File: src/rtl/seven_seg_scan_ctrl.sv
// seven_seg_scan_ctrl
//   Time-multiplexes one hex-to-7-segment decoder across DIGITS common-anode
//   digits. A shadow copy of the displayed value is scanned one digit per slot.
//   Each slot starts with BLANK all-off cycles, followed by the digit being lit
//   for the rest of the slot. New values are committed only at frame boundaries,
//   so a frame never mixes old and new digits.
//
// Ports
//   clock        in   system clock, rising edge
//   reset        in   synchronous active-high reset
//   load         in   one-cycle strobe: capture value for display
//   value        in   packed hex digits, [3:0] = digit 0
//   lz_blank_en  in   1 = blank leading zeros (digit 0 is never blanked)
//   nibble       out  hex digit for the decoder input (pre-driven during blank)
//   digit_sel    out  active-low digit enables, at most one bit low
//   seg_off      out  1 = force all segments off
//   frame_done   out  one-cycle pulse after each completed scan
module seven_seg_scan_ctrl #(
  parameter int DIGITS   = 4,
  parameter int PRESCALE = 50000,
  parameter int BLANK    = 8
) (
  input  logic                clock,
  input  logic                reset,
  input  logic                load,
  input  logic [4*DIGITS-1:0] value,
  input  logic                lz_blank_en,
  output logic [3:0]          nibble,
  output logic [DIGITS-1:0]   digit_sel,
  output logic                seg_off,
  output logic                frame_done
);

  localparam int CW = $clog2(PRESCALE);
  localparam int IW = (DIGITS > 1) ? $clog2(DIGITS) : 1;

  localparam logic [CW-1:0] CNT_BLANK_END = CW'(BLANK - 1);
  localparam logic [CW-1:0] CNT_SLOT_END  = CW'(PRESCALE - 1);
  localparam logic [IW-1:0] IDX_LAST      = IW'(DIGITS - 1);

  typedef enum logic {S_BLANK, S_SHOW} state_t;

  state_t              state, state_nx;
  logic [CW-1:0]       cnt, cnt_nx;
  logic [IW-1:0]       idx, idx_nx;
  logic [4*DIGITS-1:0] shadow, shadow_nx;
  logic [4*DIGITS-1:0] pending, pending_nx;
  logic                pend_v, pend_v_nx;
  logic                blank_slot, blank_slot_nx;
  logic                slot_end, boundary;

  logic [3:0]          nibble_nx;
  logic [DIGITS-1:0]   digit_sel_nx;
  logic                seg_off_nx;

  // Select nibble i of a packed value without an out-of-range part-select.
  function automatic logic [3:0] digit_of(input logic [4*DIGITS-1:0] v,
                                          input logic [IW-1:0]       i);
    logic [3:0] d;
    d = 4'h0;
    for (int k = 0; k < DIGITS; k++) begin
      if (IW'(k) == i) d = v[4*k +: 4];
    end
    return d;
  endfunction

  // Digit i is a leading zero when it and every more-significant digit are 0.
  function automatic logic lz_blanked(input logic [4*DIGITS-1:0] v,
                                      input logic [IW-1:0]       i,
                                      input logic                en);
    logic blk;
    blk = en && (i != '0);
    for (int k = 0; k < DIGITS; k++) begin
      if (k >= int'(i) && v[4*k +: 4] != 4'h0) blk = 1'b0;
    end
    return blk;
  endfunction

  always_comb begin
    state_nx      = state;
    cnt_nx        = cnt;
    idx_nx        = idx;
    shadow_nx     = shadow;
    pending_nx    = pending;
    pend_v_nx     = pend_v;
    blank_slot_nx = blank_slot;
    slot_end      = 1'b0;
    boundary      = 1'b0;

    unique case (state)
      S_BLANK: begin
        cnt_nx = cnt + CW'(1);
        if (cnt == CNT_BLANK_END) state_nx = S_SHOW;
      end
      S_SHOW: begin
        if (cnt == CNT_SLOT_END) begin
          slot_end = 1'b1;
          state_nx = S_BLANK;
          cnt_nx   = '0;
          idx_nx   = (idx == IDX_LAST) ? '0 : idx + IW'(1);
        end else begin
          cnt_nx = cnt + CW'(1);
        end
      end
      default: begin
        state_nx = S_BLANK;
      end
    endcase

    boundary = slot_end && (idx == IDX_LAST);

    // A direct load on the boundary wins over anything already pending.
    if (boundary) begin
      if (load) begin
        shadow_nx = value;
        pend_v_nx = 1'b0;
      end else if (pend_v) begin
        shadow_nx = pending;
        pend_v_nx = 1'b0;
      end
    end else if (load) begin
      pending_nx = value;
      pend_v_nx  = 1'b1;
    end

    // Blanking is decided once per slot so a digit is off for its whole slot.
    if (slot_end) blank_slot_nx = lz_blanked(shadow_nx, idx_nx, lz_blank_en);

    // Outputs are registered from the next-state values so they line up
    // with the state register in the same cycle.
    nibble_nx    = digit_of(shadow_nx, idx_nx);
    digit_sel_nx = '1;
    seg_off_nx   = 1'b1;
    if (state_nx == S_SHOW && !blank_slot_nx) begin
      digit_sel_nx = ~(DIGITS'(1) << idx_nx);
      seg_off_nx   = 1'b0;
    end
  end

  always_ff @(posedge clock) begin
    if (reset) begin
      state      <= S_BLANK;
      cnt        <= '0;
      idx        <= '0;
      shadow     <= '0;
      pending    <= '0;
      pend_v     <= 1'b0;
      blank_slot <= 1'b0;
      nibble     <= 4'h0;
      digit_sel  <= '1;
      seg_off    <= 1'b1;
      frame_done <= 1'b0;
    end else begin
      state      <= state_nx;
      cnt        <= cnt_nx;
      idx        <= idx_nx;
      shadow     <= shadow_nx;
      pending    <= pending_nx;
      pend_v     <= pend_v_nx;
      blank_slot <= blank_slot_nx;
      nibble     <= nibble_nx;
      digit_sel  <= digit_sel_nx;
      seg_off    <= seg_off_nx;
      frame_done <= boundary;
    end
  end

endmodule

File: config.mk
export PLATFORM = asap7
export DESIGN_NAME = seven_seg_scan_ctrl
export DESIGN_NICKNAME = d
export VERILOG_FILES = /design/src/rtl/seven_seg_scan_ctrl.sv
export SDC_FILE = /design/constraint.sdc
export NUM_CORES = 1
export LEC_CHECK = 0
export BUFFER_PORTS_ARGS = -buffer_cell BUFx2_ASAP7_75t_R
export CAP_MARGIN = 0
export CORE_ASPECT_RATIO = 0.9
export CORE_UTILIZATION = 30
export CORNER = WC
export CTS_CLUSTER_DIAMETER = 15
export CTS_CLUSTER_SIZE = 12
export DETAILED_ROUTE_END_ITERATION = 7
export PLACE_DENSITY = 0.57
export SYNTH_ARGS = -nofsm -noshare
export SYNTH_HDL_FRONTEND = slang
export SYNTH_SLANG_ARGS = --single-unit
File: constraint.sdc
# times in ps, capacitances in fF
create_clock -name clock -period 1426 [get_ports clock]
set_clock_uncertainty 15 [all_clocks]
set_input_delay 213.9 -clock clock [delete_from_list [all_inputs] [get_ports clock]]
set_output_delay 213.9 -clock clock [all_outputs]
set_load 1 [all_outputs]
==> metrics.txt, run 1 <==
# TYPE chip_impl_metric gauge
chip_impl_info{name="capturing_element_type_of_the_critical_path",value="flip-flop"} 1
chip_impl_metric{name="critical_path.max_stage_delay",unit="ps"} 106
chip_impl_info{name="synth.top_cells.by_area",value="DFFHQNx1_ASAP7_75t_R (40%), NAND2x1_ASAP7_75t_R (8.6%), BUFx2_ASAP7_75t_R (5.9%)"} 1
chip_impl_metric{name="fin_crit",unit="ps"} 645
chip_impl_metric{name="placeableCoreArea",unit="um^2"} 150
chip_impl_metric{name="grt_pass1_vias",unit=""} 2703
chip_impl_info{name="grt_setup_unrepaired",value="no"} 1
chip_impl_info{name="setup.worst_path.end",value="cnt[15]"} 1
chip_impl_metric{name="worst-endpoint-arrival",unit="ps"} 701
chip_impl_metric{name="std_cell_rows",unit=""} 43
chip_impl_metric{name="worst-endpoint-required",unit="ps"} 1482
chip_impl_metric{name="hold_path_cells",unit=""} 1
chip_impl_info{name="synth_area_leader_cell",value="DFFHQNx1_ASAP7_75t_R"} 1
chip_impl_info{name="hold_path_class",value="reg2reg"} 1
chip_impl_metric{name="r2r_cells",unit=""} 7
chip_impl_metric{name="detailedRoute.firstPassIterationCount",unit=""} 3
chip_impl_metric{name="avgRoutedWirePerCell",unit="um"} 1.86
chip_impl_metric{name="maxCapViolCount",unit=""} 0
chip_impl_info{name="tritoncts",value="built"} 1
chip_impl_metric{name="initial_cell_density_of_the_core",unit=""} 0.303
chip_impl_metric{name="yosys.cell_types.count",unit=""} 30
chip_impl_metric{name="p_leak",unit="nW"} 606
chip_impl_info{name="cts-root-buf",value="BUFx4_ASAP7_75t_R"} 1
chip_impl_metric{name="cts_post_setup_buffers_inserted",unit=""} 0
chip_impl_metric{name="peakVddDrop",unit="uV"} 545
chip_impl_metric{name="fmax",unit="MHz"} 1550
chip_impl_metric{name="design.portCount",unit=""} 30
chip_impl_metric{name="syn_inst",unit=""} 353
chip_impl_metric{name="grt_max_degree",unit=""} 46
chip_impl_metric{name="antennaDiodeCount",unit=""} 0
chip_impl_metric{name="ys.warnings.count",unit=""} 1
chip_impl_metric{name="worst_tran_pin_value",unit="ps"} 216
chip_impl_metric{name="final_gp_congestion",unit=""} 0.546
chip_impl_metric{name="synth-adder-area-share",unit=""} 0
chip_impl_info{name="layout.cells.most_common",value="DFFHQNx1_ASAP7_75t_R"} 1
chip_impl_metric{name="period_share",unit=""} 0.452
chip_impl_metric{name="synth-compound-area-share",unit=""} 0.221
chip_impl_metric{name="die_height",unit="um"} 13.7
chip_impl_info{name="outcome",value="complete, no violations"} 1
chip_impl_metric{name="netlist.area_leader.share",unit=""} 0.402
chip_impl_metric{name="cts_repair_resize_count",unit=""} 0
chip_impl_metric{name="stdcell_area",unit="um^2"} 49.4
chip_impl_metric{name="syn_nets",unit=""} 373
chip_impl_metric{name="global_route.usage.total",unit=""} 0.0506
chip_impl_metric{name="final_nets",unit=""} 376
chip_impl_info{name="critical_path_source_type",value="flip-flop"} 1
chip_impl_metric{name="route.vias.total",unit=""} 2975
chip_impl_metric{name="remaining_drc_errors",unit=""} 0
chip_impl_metric{name="worstPathMaxFanout",unit=""} 9
chip_impl_metric{name="synth_sequential_area_ratio",unit=""} 0.402
chip_impl_metric{name="post_synth_and_or_nand_nor_area_fraction",unit=""} 0.262
chip_impl_metric{name="slew_headroom",unit=""} 0.325
chip_impl_metric{name="setup_tns",unit="ps"} 0
chip_impl_metric{name="cts_hold_buf",unit=""} 0
chip_impl_metric{name="final_setup_fails",unit=""} 0
chip_impl_metric{name="instances_no_fill",unit=""} 447
chip_impl_metric{name="finalWirelength",unit="um"} 831
chip_impl_info{name="critical_path_class",value="reg2reg"} 1
chip_impl_info{name="synth_comb_area_leader",value="simple AND/OR/NAND/NOR gates"} 1
chip_impl_metric{name="hold_slack",unit="ps"} 61.8
chip_impl_metric{name="cts_made_buffers",unit=""} 9
chip_impl_metric{name="fp.dieW",unit="um"} 15.0
chip_impl_info{name="crit-reg2reg-capture",value="cnt[15]"} 1
chip_impl_info{name="layout_common_cells",value="DFFHQNx1_ASAP7_75t_R (63), NAND2x1_ASAP7_75t_R (45), BUFx2_ASAP7_75t_R (31)"} 1
chip_impl_metric{name="powerDensity",unit="nW/um^2"} 1640
chip_impl_metric{name="drt_first_iter_violations",unit=""} 79
chip_impl_metric{name="global_route_wire_length_before_repair",unit="mm"} 1.34
chip_impl_metric{name="post_synthesis_instance_area",unit="um^2"} 45.7
chip_impl_metric{name="total_power",unit="mW"} 0.0809
chip_impl_metric{name="dpl_cell_area",unit="um^2"} 47.6
chip_impl_metric{name="clkTransAtPathRegs",unit="ps"} 31
chip_impl_info{name="r2r-start",value="cnt[0]"} 1
chip_impl_metric{name="final_layout_size_suffix_gt1_frac",unit=""} 0.366
chip_impl_metric{name="grt.overflow.total",unit=""} 0
chip_impl_metric{name="postSynthRegisterBits",unit=""} 63
chip_impl_metric{name="final_hold_viol_count",unit=""} 0
chip_impl_metric{name="dpl.hpwl",unit="um"} 601
chip_impl_metric{name="drt-vias-per-instance",unit=""} 6.66
chip_impl_metric{name="areaGrowthSynthToFinish",unit="%"} 8.21
chip_impl_metric{name="cts.sink_count",unit=""} 63
chip_impl_metric{name="reg2reg_slack",unit="ps"} 781
chip_impl_metric{name="buffer_ports.inserted",unit=""} 29
chip_impl_info{name="crit_start",value="cnt[0]"} 1
chip_impl_metric{name="ctsHtreeMaxLevel",unit=""} 3
chip_impl_metric{name="cell_count_after_placement",unit=""} 431
chip_impl_info{name="critical_path.slowest_cell",value="DFFHQNx1_ASAP7_75t_R"} 1
chip_impl_info{name="cpMostUsedCell",value="OR4x1_ASAP7_75t_R"} 1
chip_impl_metric{name="antenna_left",unit=""} 0
chip_impl_info{name="crit_path_cell_trace",value="OR4x1 > OR4x1 > OR4x1 > OR4x1 > OR3x1 > XOR2x2 > AND2x2"} 1
chip_impl_metric{name="die_area",unit="um^2"} 206
chip_impl_metric{name="report.final.slew_viol_count",unit=""} 0
chip_impl_metric{name="insertion_delay",unit="ps"} 90
chip_impl_metric{name="yosys.area_share.xor_xnor",unit=""} 0.0246
chip_impl_metric{name="clock_tree.buffer_depth",unit=""} 2
chip_impl_metric{name="syn_area_per_cell",unit="um^2"} 0.129
-- area by class of cell --
class / count / area (um^2)
Fill cell: 713 / 101
Multi-Input combinational cell: 222 / 23.2
Sequential cell: 63 / 18.4
Tap cell: 86 / 2.51
Timing Repair Buffer: 30 / 2.19
Clock buffer: 15 / 1.75
Inverter: 30 / 1.33
Clock inverter: 1 / 0.0729
-- synthesized netlist by cell type, drive strengths merged --
library cell   n
DFFHQN        63
NAND2         45
BUF           38
INV           30
OA211         23
AND2          22
OA21          19
AND3          13
OAI21         12
AO22          11
OR4           11
AO21          10
OR3           10
NOR2           9
OR2            9
XOR2           5
AND4           4
AND5           2
AO211          2
AOI21          2
NAND3          2
NOR3           2
OA31           2
XNOR2          2
AO221          1
AOI211         1
OA33           1
OAI22          1
OR5            1
-- through the flow --
step | utilization | setup WS, ps
floorplan | - | 816
global placement | 0.316 | 744
detailed placement | 0.316 | 740
CTS | 0.328 | 779
global route | 0.328 | 761
finish | 0.328 | 781
-- layer usage --
layer	routed length, um	GRT usage	part of all wire
M2	394	0.133	0.47
M3	343	0.0808	0.41
M4	74	0.0216	0.089
M5	18	0.0144	0.022
M6	0	0	0
M7	0	0	0
-- logic make-up after synthesis --
logic type / after synthesis
xor+xnor: 7
buf+inv: 68
simple gates: 130
compound gates: 85
flops: 63
-- power breakdown --
part           internal, mW  switching (mW)
Clock                0.0171          0.0144
Combinational       0.00305         0.00291
Sequential           0.0420        0.000758
-- flip-flops by register name, indices dropped and copies added (netlist names) --
register	flops
idx	2
state	1
pending	16
frame_done	1
seg_off	1
cnt	16
shadow	16
pend_v	1
digit_sel	4
nibble	4
blank_slot	1
-- worst min path at each step --
| stage | from | end |
|---|---|---|
| floorplan | shadow[0] | shadow[0] |
| global placement | shadow[0] | shadow[0] |
| detailed placement | shadow[0] | shadow[0] |
| CTS | shadow[0] | shadow[0] |
| global route | shadow[0] | shadow[0] |
| finish | shadow[0] | shadow[0] |
-- worst max-delay path: cells and delay by family (launching register included) --
family	cells	cell delay [ps]
xor gates and xnor gates	1	53
and+or+nand+nor	6	451
DFF	1	106
No activity file was read; power rests on OpenSTA's default activity.
==> run 2, diff against run 1 <==
Settings changed: PLACE_DENSITY 0.57 to 0.58.
Clock period 1426 ps to 560 ps, I/O delays scaled along.
==> metrics.txt, run 2 (synthesis gave the netlist of run 1 again) <==
# TYPE chip_impl_metric gauge
chip_impl_metric{name="p_leak",unit="nW"} 635
chip_impl_metric{name="multiInputGateArea",unit="um^2"} 23.2
chip_impl_metric{name="r2r_cells",unit=""} 7
chip_impl_metric{name="worst_tran_pin_value",unit="ps"} 153
chip_impl_info{name="capturing_element_type_of_the_critical_path",value="flip-flop"} 1
chip_impl_metric{name="route.vias.total",unit=""} 3042
chip_impl_metric{name="final_hold_viol_count",unit=""} 0
chip_impl_metric{name="die_area",unit="um^2"} 206
chip_impl_metric{name="final_setup_fails",unit=""} 0
chip_impl_info{name="layout.cells.most_common",value="DFFHQNx1_ASAP7_75t_R"} 1
chip_impl_metric{name="drt-vias-per-instance",unit=""} 6.53
chip_impl_info{name="grt_setup_unrepaired",value="no"} 1
chip_impl_metric{name="cts_post_setup_buffers_inserted",unit=""} 0
chip_impl_metric{name="buffer_ports.inserted",unit=""} 29
chip_impl_metric{name="ctsHtreeMaxLevel",unit=""} 3
chip_impl_metric{name="detailedRoute.firstPassIterationCount",unit=""} 2
chip_impl_metric{name="initial_cell_density_of_the_core",unit=""} 0.303
chip_impl_metric{name="finalWirelength",unit="um"} 857
chip_impl_metric{name="num-fill-cells",unit=""} 688
chip_impl_metric{name="cts_made_buffers",unit=""} 9
chip_impl_metric{name="design.portCount",unit=""} 30
chip_impl_metric{name="global_route.usage.total",unit=""} 0.0512
chip_impl_metric{name="final_gp_congestion",unit=""} 0.575
chip_impl_metric{name="clock_tree.buffer_depth",unit=""} 2
chip_impl_metric{name="antennaDiodeCount",unit=""} 0
chip_impl_info{name="r2r-start",value="cnt[8]"} 1
chip_impl_info{name="crit-reg2reg-capture",value="blank_slot"} 1
chip_impl_metric{name="final_nets",unit=""} 395
chip_impl_info{name="hold_path_class",value="in2reg"} 1
chip_impl_metric{name="cts_repair_resize_count",unit=""} 0
chip_impl_metric{name="slew_headroom",unit=""} 0.522
chip_impl_metric{name="die_height",unit="um"} 13.7
chip_impl_metric{name="final_layout_size_suffix_gt1_frac",unit=""} 0.397
chip_impl_metric{name="insertion_delay",unit="ps"} 90
chip_impl_metric{name="dp_worst_setup_slack",unit="ps"} 36.5
chip_impl_metric{name="peakVddDrop",unit="uV"} 1470
chip_impl_metric{name="drt_first_iter_violations",unit=""} 71
chip_impl_metric{name="maxCapViolCount",unit=""} 0
chip_impl_info{name="tritoncts",value="built"} 1
chip_impl_info{name="timing.hold.worst.start",value="reset"} 1
chip_impl_info{name="cts-root-buf",value="BUFx4_ASAP7_75t_R"} 1
chip_impl_metric{name="fp.dieW",unit="um"} 15.0
chip_impl_metric{name="fin_crit",unit="ps"} 530
chip_impl_metric{name="cts.sink_count",unit=""} 63
chip_impl_metric{name="global_route_wire_length_before_repair",unit="mm"} 1.36
chip_impl_metric{name="period_share",unit=""} 0.946
chip_impl_info{name="critical_path_source_type",value="flip-flop"} 1
chip_impl_info{name="critical_path_class",value="reg2reg"} 1
chip_impl_metric{name="placeableCoreArea",unit="um^2"} 150
chip_impl_metric{name="grt_pass1_vias",unit=""} 2731
chip_impl_metric{name="area.sequential",unit="um^2"} 18.4
chip_impl_metric{name="reg2reg_slack",unit="ps"} 30
chip_impl_metric{name="powerDensity",unit="nW/um^2"} 3940
chip_impl_metric{name="fmax",unit="MHz"} 1890
chip_impl_metric{name="stdcell_area",unit="um^2"} 50.7
chip_impl_metric{name="dpl.hpwl",unit="um"} 626
chip_impl_info{name="outcome",value="complete, no violations"} 1
chip_impl_metric{name="grt.overflow.total",unit=""} 0
chip_impl_metric{name="grt_max_degree",unit=""} 28
chip_impl_metric{name="report.final.slew_viol_count",unit=""} 0
chip_impl_metric{name="std_cell_rows",unit=""} 43
chip_impl_info{name="reg_top3",value="cnt x16, pending x16, shadow x16"} 1
chip_impl_info{name="min_to",value="blank_slot"} 1
chip_impl_metric{name="antenna_left",unit=""} 0
chip_impl_metric{name="areaGrowthSynthToFinish",unit="%"} 11.1
chip_impl_metric{name="dpl_cell_area",unit="um^2"} 49.1
chip_impl_metric{name="clkTransAtPathRegs",unit="ps"} 32
chip_impl_metric{name="remaining_drc_errors",unit=""} 0
chip_impl_metric{name="cts_hold_buf",unit=""} 0
chip_impl_metric{name="hold_path_cells",unit=""} 2
chip_impl_metric{name="post-route-worst-setup-slack",unit="ps"} 30.1
chip_impl_metric{name="worstPathMaxFanout",unit=""} 9
chip_impl_metric{name="worst-endpoint-required",unit="ps"} 612
chip_impl_info{name="layout_common_cells",value="DFFHQNx1_ASAP7_75t_R (63), BUFx2_ASAP7_75t_R (47), NAND2x1_ASAP7_75t_R (45)"} 1
chip_impl_metric{name="avgRoutedWirePerCell",unit="um"} 1.84
chip_impl_metric{name="worst-endpoint-arrival",unit="ps"} 582
run 2: layout make-up:
| type | instances | share of cell area |
|---|---|---|
| inverters | 30 | 0.0262 |
| clock buffers | 14 | 0.0296 |
| flip-flops and latches | 63 | 0.362 |
| multi-input cells | 222 | 0.457 |
| clock inverters | 2 | 0.00287 |
| repair buffers | 49 | 0.0727 |
| well taps | 86 | 0.0494 |
run 2: worst max-delay path by stage:
stage,startpoint,endpoint,slack [ps]
floorplan,cnt[0],cnt[15],-38
global placement,cnt[8],blank_slot,38
detailed placement,cnt[3],nibble[0],37
CTS,cnt[3],nibble[0],32
global route,cnt[9],blank_slot,13
finish,cnt[8],blank_slot,30
run 2: critical path, cell delays in order (launching register included):
cell and delay, ps:
DFFHQNx1_ASAP7_75t_R 86, OR4x1_ASAP7_75t_R 82, OR3x1_ASAP7_75t_R 90, NOR3x1_ASAP7_75t_R 74, OAI21x1_ASAP7_75t_R 35, OR4x1_ASAP7_75t_R 64
AO211x2_ASAP7_75t_R 39, AOI21x1_ASAP7_75t_R 17
run 2: where the power goes:
part | leakage [nW] | internal [mW] | total [mW] | switching, mW
combinational | 439 | 0.00823 | 0.0166 | 0.00793
sequential | 169 | 0.107 | 0.109 | 0.00161
clock | 26.9 | 0.0373 | 0.0742 | 0.0369
total | 635 | 0.153 | 0.200 | 0.0465
run 2: metal layers:
layer  global-route usage  vias to the layer above  wire, um
M1                      -                     1234         -
M2                  0.131                     1635       405
M3                 0.0858                      152       365
M4                 0.0214                       21        67
M5                 0.0142                        0        18
M6                      0                        0         0
M7                      0                        -         0
run 2: metrics by stage:
step | util | cells | TNS (ps) | power [mW] | hold slack, ps
after global placement | 0.326 | 450 | 0 | 0.129 | 61.5
after detailed placement | 0.326 | 450 | 0 | 0.129 | 61.1
after floorplan | - | 353 | -38.0 | 0.127 | 57.2
after global routing | 0.337 | 466 | 0 | 0.205 | 15.1
final | 0.337 | 466 | 0 | 0.200 | 19.5
after CTS | 0.337 | 466 | 0 | 0.201 | 15.1
==> run 3, diff against run 2 <==
Settings changed: ABC_AREA set to 1.
==> metrics.txt, run 3 <==
# TYPE chip_impl_metric gauge
chip_impl_metric{name="fp.dieW",unit="um"} 15.1
chip_impl_metric{name="cts.sink_count",unit=""} 63
chip_impl_info{name="critical_path_source_type",value="flip-flop"} 1
chip_impl_metric{name="route.vias.total",unit=""} 3129
chip_impl_metric{name="route.m4.wl",unit="um"} 66
chip_impl_metric{name="final_nets",unit=""} 445
chip_impl_metric{name="clock_tree.buffer_depth",unit=""} 2
chip_impl_metric{name="report.final.slew_viol_count",unit=""} 0
chip_impl_info{name="grt_setup_unrepaired",value="yes"} 1
chip_impl_metric{name="detailedRoute.firstPassIterationCount",unit=""} 4
chip_impl_info{name="critical_path.slowest_cell",value="DFFHQNx1_ASAP7_75t_R"} 1
chip_impl_metric{name="m3WireLength",unit="um"} 362
chip_impl_info{name="min_to",value="pending[13]"} 1
chip_impl_metric{name="ys.warnings.count",unit=""} 1
chip_impl_metric{name="fmax",unit="MHz"} 1840
chip_impl_metric{name="netlist.area_leader.share",unit=""} 0.395
chip_impl_metric{name="syn_nets",unit=""} 383
chip_impl_info{name="cpMostUsedCell",value="NAND2x1_ASAP7_75t_R"} 1
chip_impl_metric{name="areaGrowthSynthToFinish",unit="%"} 18.1
chip_impl_info{name="reg_top3",value="cnt x16, pending x16, shadow x16"} 1
chip_impl_metric{name="synthArstFlopShare",unit=""} 0
chip_impl_metric{name="finalWirelength",unit="um"} 856
chip_impl_info{name="hold_path_class",value="in2reg"} 1
chip_impl_metric{name="slew_headroom",unit=""} 0.313
chip_impl_metric{name="global_route.usage.total",unit=""} 0.0518
chip_impl_metric{name="instances_no_fill",unit=""} 514
chip_impl_metric{name="syn_inst",unit=""} 363
chip_impl_metric{name="drt_first_iter_violations",unit=""} 36
chip_impl_metric{name="critical_path.max_stage_delay",unit="ps"} 101
chip_impl_metric{name="synth_sequential_area_ratio",unit=""} 0.395
chip_impl_metric{name="avgRoutedWirePerCell",unit="um"} 1.67
chip_impl_info{name="crit-reg2reg-capture",value="digit_sel[1]"} 1
chip_impl_metric{name="cts_hold_buf",unit=""} 0
chip_impl_metric{name="post_synthesis_instance_area",unit="um^2"} 46.6
chip_impl_info{name="r2r-start",value="cnt[13]"} 1
chip_impl_metric{name="buffer_ports.inserted",unit=""} 29
chip_impl_info{name="synthMostInstantiatedCell",value="DFFHQNx1_ASAP7_75t_R"} 1
chip_impl_metric{name="worstPathMaxFanout",unit=""} 6
chip_impl_metric{name="postSynthRegisterBits",unit=""} 63
chip_impl_metric{name="syn_area_per_cell",unit="um^2"} 0.128
chip_impl_metric{name="drt-vias-per-instance",unit=""} 6.09
chip_impl_metric{name="dpl.hpwl",unit="um"} 643
chip_impl_metric{name="worst-endpoint-required",unit="ps"} 608
chip_impl_metric{name="antennaDiodeCount",unit=""} 0
chip_impl_metric{name="worst_tran_pin_value",unit="ps"} 220
chip_impl_metric{name="ctsHtreeMaxLevel",unit=""} 3
chip_impl_metric{name="hold_path_cells",unit=""} 2
chip_impl_metric{name="finalCoreUtilization",unit=""} 0.362
chip_impl_info{name="crit_path_cell_trace",value="AND2x4 > NAND2x1 > NOR2x2 > AND3x4 > BUFx6f > NAND2x2 > AO21x1 > NAND2x1 > OAI21x1 > AOI21x1 > NAND3x1"} 1
chip_impl_metric{name="final_layout_size_suffix_gt1_frac",unit=""} 0.334
chip_impl_info{name="cts-root-buf",value="BUFx4_ASAP7_75t_R"} 1
chip_impl_metric{name="routedLengthm2",unit="um"} 409
chip_impl_metric{name="maxCapViolCount",unit=""} 0
chip_impl_info{name="layout.cells.most_common",value="DFFHQNx1_ASAP7_75t_R"} 1
chip_impl_info{name="synth.top_cells.by_area",value="DFFHQNx1_ASAP7_75t_R (39%), NOR2x1_ASAP7_75t_R (5.8%), AOI21x1_ASAP7_75t_R (5.8%)"} 1
chip_impl_metric{name="die_area",unit="um^2"} 209
chip_impl_metric{name="worst-endpoint-arrival",unit="ps"} 592
chip_impl_metric{name="peakVddDrop",unit="uV"} 924
chip_impl_metric{name="grt_pass1_vias",unit=""} 2905
chip_impl_metric{name="setup_tns",unit="ps"} 0
chip_impl_metric{name="grt.overflow.total",unit=""} 0
chip_impl_metric{name="placeableCoreArea",unit="um^2"} 152
chip_impl_info{name="outcome",value="complete, no violations"} 1
chip_impl_info{name="critical_path_class",value="reg2reg"} 1
chip_impl_metric{name="antenna_left",unit=""} 0
chip_impl_info{name="capturing_element_type_of_the_critical_path",value="flip-flop"} 1
chip_impl_metric{name="final_gp_congestion",unit=""} 0.526
chip_impl_metric{name="reg2reg_slack",unit="ps"} 16
chip_impl_metric{name="final_hold_viol_count",unit=""} 0
chip_impl_info{name="synth_area_leader_cell",value="DFFHQNx1_ASAP7_75t_R"} 1
chip_impl_metric{name="cell_count_after_placement",unit=""} 480
chip_impl_info{name="ys_dominant_reg_cell",value="DFFHQNx1_ASAP7_75t_R"} 1
chip_impl_metric{name="global_route_wire_length_before_repair",unit="mm"} 1.38
chip_impl_metric{name="r2r_cells",unit=""} 11
chip_impl_info{name="tritoncts",value="built"} 1
chip_impl_metric{name="fin_crit",unit="ps"} 544
chip_impl_metric{name="p_leak",unit="nW"} 693
chip_impl_info{name="synth_top_cells_by_count",value="DFFHQNx1_ASAP7_75t_R (63), INVx1_ASAP7_75t_R (53), NOR2x1_ASAP7_75t_R (31)"} 1
chip_impl_metric{name="initial_cell_density_of_the_core",unit=""} 0.307
chip_impl_metric{name="powerDensity",unit="nW/um^2"} 3550
chip_impl_metric{name="die_height",unit="um"} 13.8
chip_impl_metric{name="final_setup_fails",unit=""} 0
chip_impl_info{name="timing.hold.worst.start",value="value[13]"} 1
chip_impl_metric{name="remaining_drc_errors",unit=""} 0
chip_impl_metric{name="grt_max_degree",unit=""} 28
chip_impl_metric{name="clkTransAtPathRegs",unit="ps"} 30
chip_impl_info{name="top_signal_layer_used",value="M5"} 1
chip_impl_metric{name="design.portCount",unit=""} 30
chip_impl_metric{name="cts_made_buffers",unit=""} 9
chip_impl_metric{name="insertion_delay",unit="ps"} 90
chip_impl_info{name="layout_common_cells",value="DFFHQNx1_ASAP7_75t_R (63), BUFx2_ASAP7_75t_R (60), INVx1_ASAP7_75t_R (53)"} 1
chip_impl_metric{name="period_share",unit=""} 0.971
chip_impl_metric{name="std_cell_rows",unit=""} 43
chip_impl_metric{name="yosys.cell_types.count",unit=""} 30
[run 3: cell type report]
cell class | count | area, um^2
Timing Repair Buffer | 63 | 4.87
Fill cell | 750 | 96.8
Clock buffer | 14 | 1.50
Multi-Input combinational cell | 231 | 25.2
Tap cell | 86 | 2.51
Inverter | 57 | 2.57
Sequential cell | 63 | 18.4
[run 3: worst max-delay path, delay by kind of cell, from the launching register on]
kind | cells | cell delay, ps
compound gates | 3 | 115
buf+inv | 1 | 32
simple gates | 7 | 250
flops | 1 | 101
[run 3: cells by family (layout without fill, tap and decap cells)]
family                 after synthesis  count (layout)  share of synthesized area
buffers and inverters               70             134                     0.0786
flip-flops                          63              63                      0.395
AO/OA/AOI/OAI                       90              90                      0.220
AND/OR/NAND/NOR                    140             141                      0.307
[run 3: what timing repair did]
action / in CTS / in global routing
gates resized for setup: 0 / 10
setup buffers: 0 / 18
endpoints found under the setup margin: 0 / 5
[run 3: per-stage QoR]
stage          setup slack [ps]  hold slack, ps  power [mW]  instance area (um^2)
2_1_floorplan              42.0            58.1       0.125                  46.6
3_5_place_dp               22.0            61.0       0.128                  51.2
6_report                   16.0            15.9       0.195                  55.0
4_1_cts                    15.8            13.2       0.196                  52.8
5_1_grt                   -2.96            7.66       0.201                  55.0
3_3_place_gp               32.6            59.7       0.128                  51.2
[run 3: power breakdown]
part | internal [mW] | total, mW | switching, mW
Combinational | 0.00687 | 0.0159 | 0.00855
Clock | 0.0361 | 0.0707 | 0.0346
Sequential | 0.107 | 0.109 | 0.00156
Total | 0.150 | 0.195 | 0.0447
[run 3: how the worst max path moves through the flow]
stage,from,endpoint,cells after the start
detailed placement,cnt[1],digit_sel[1],11
global placement,cnt[1],digit_sel[2],12
CTS,cnt[1],digit_sel[1],11
global route,cnt[13],digit_sel[1],11
finish,cnt[13],digit_sel[1],11
floorplan,cnt[12],digit_sel[0],11
[run 3: per-layer routing]
metal,vias to the layer above,track usage
M4,17,0.0231
M6,0,0
M2,1694,0.132
M1,1303,-
M3,115,0.0846
M5,0,0.0166
M7,-,0
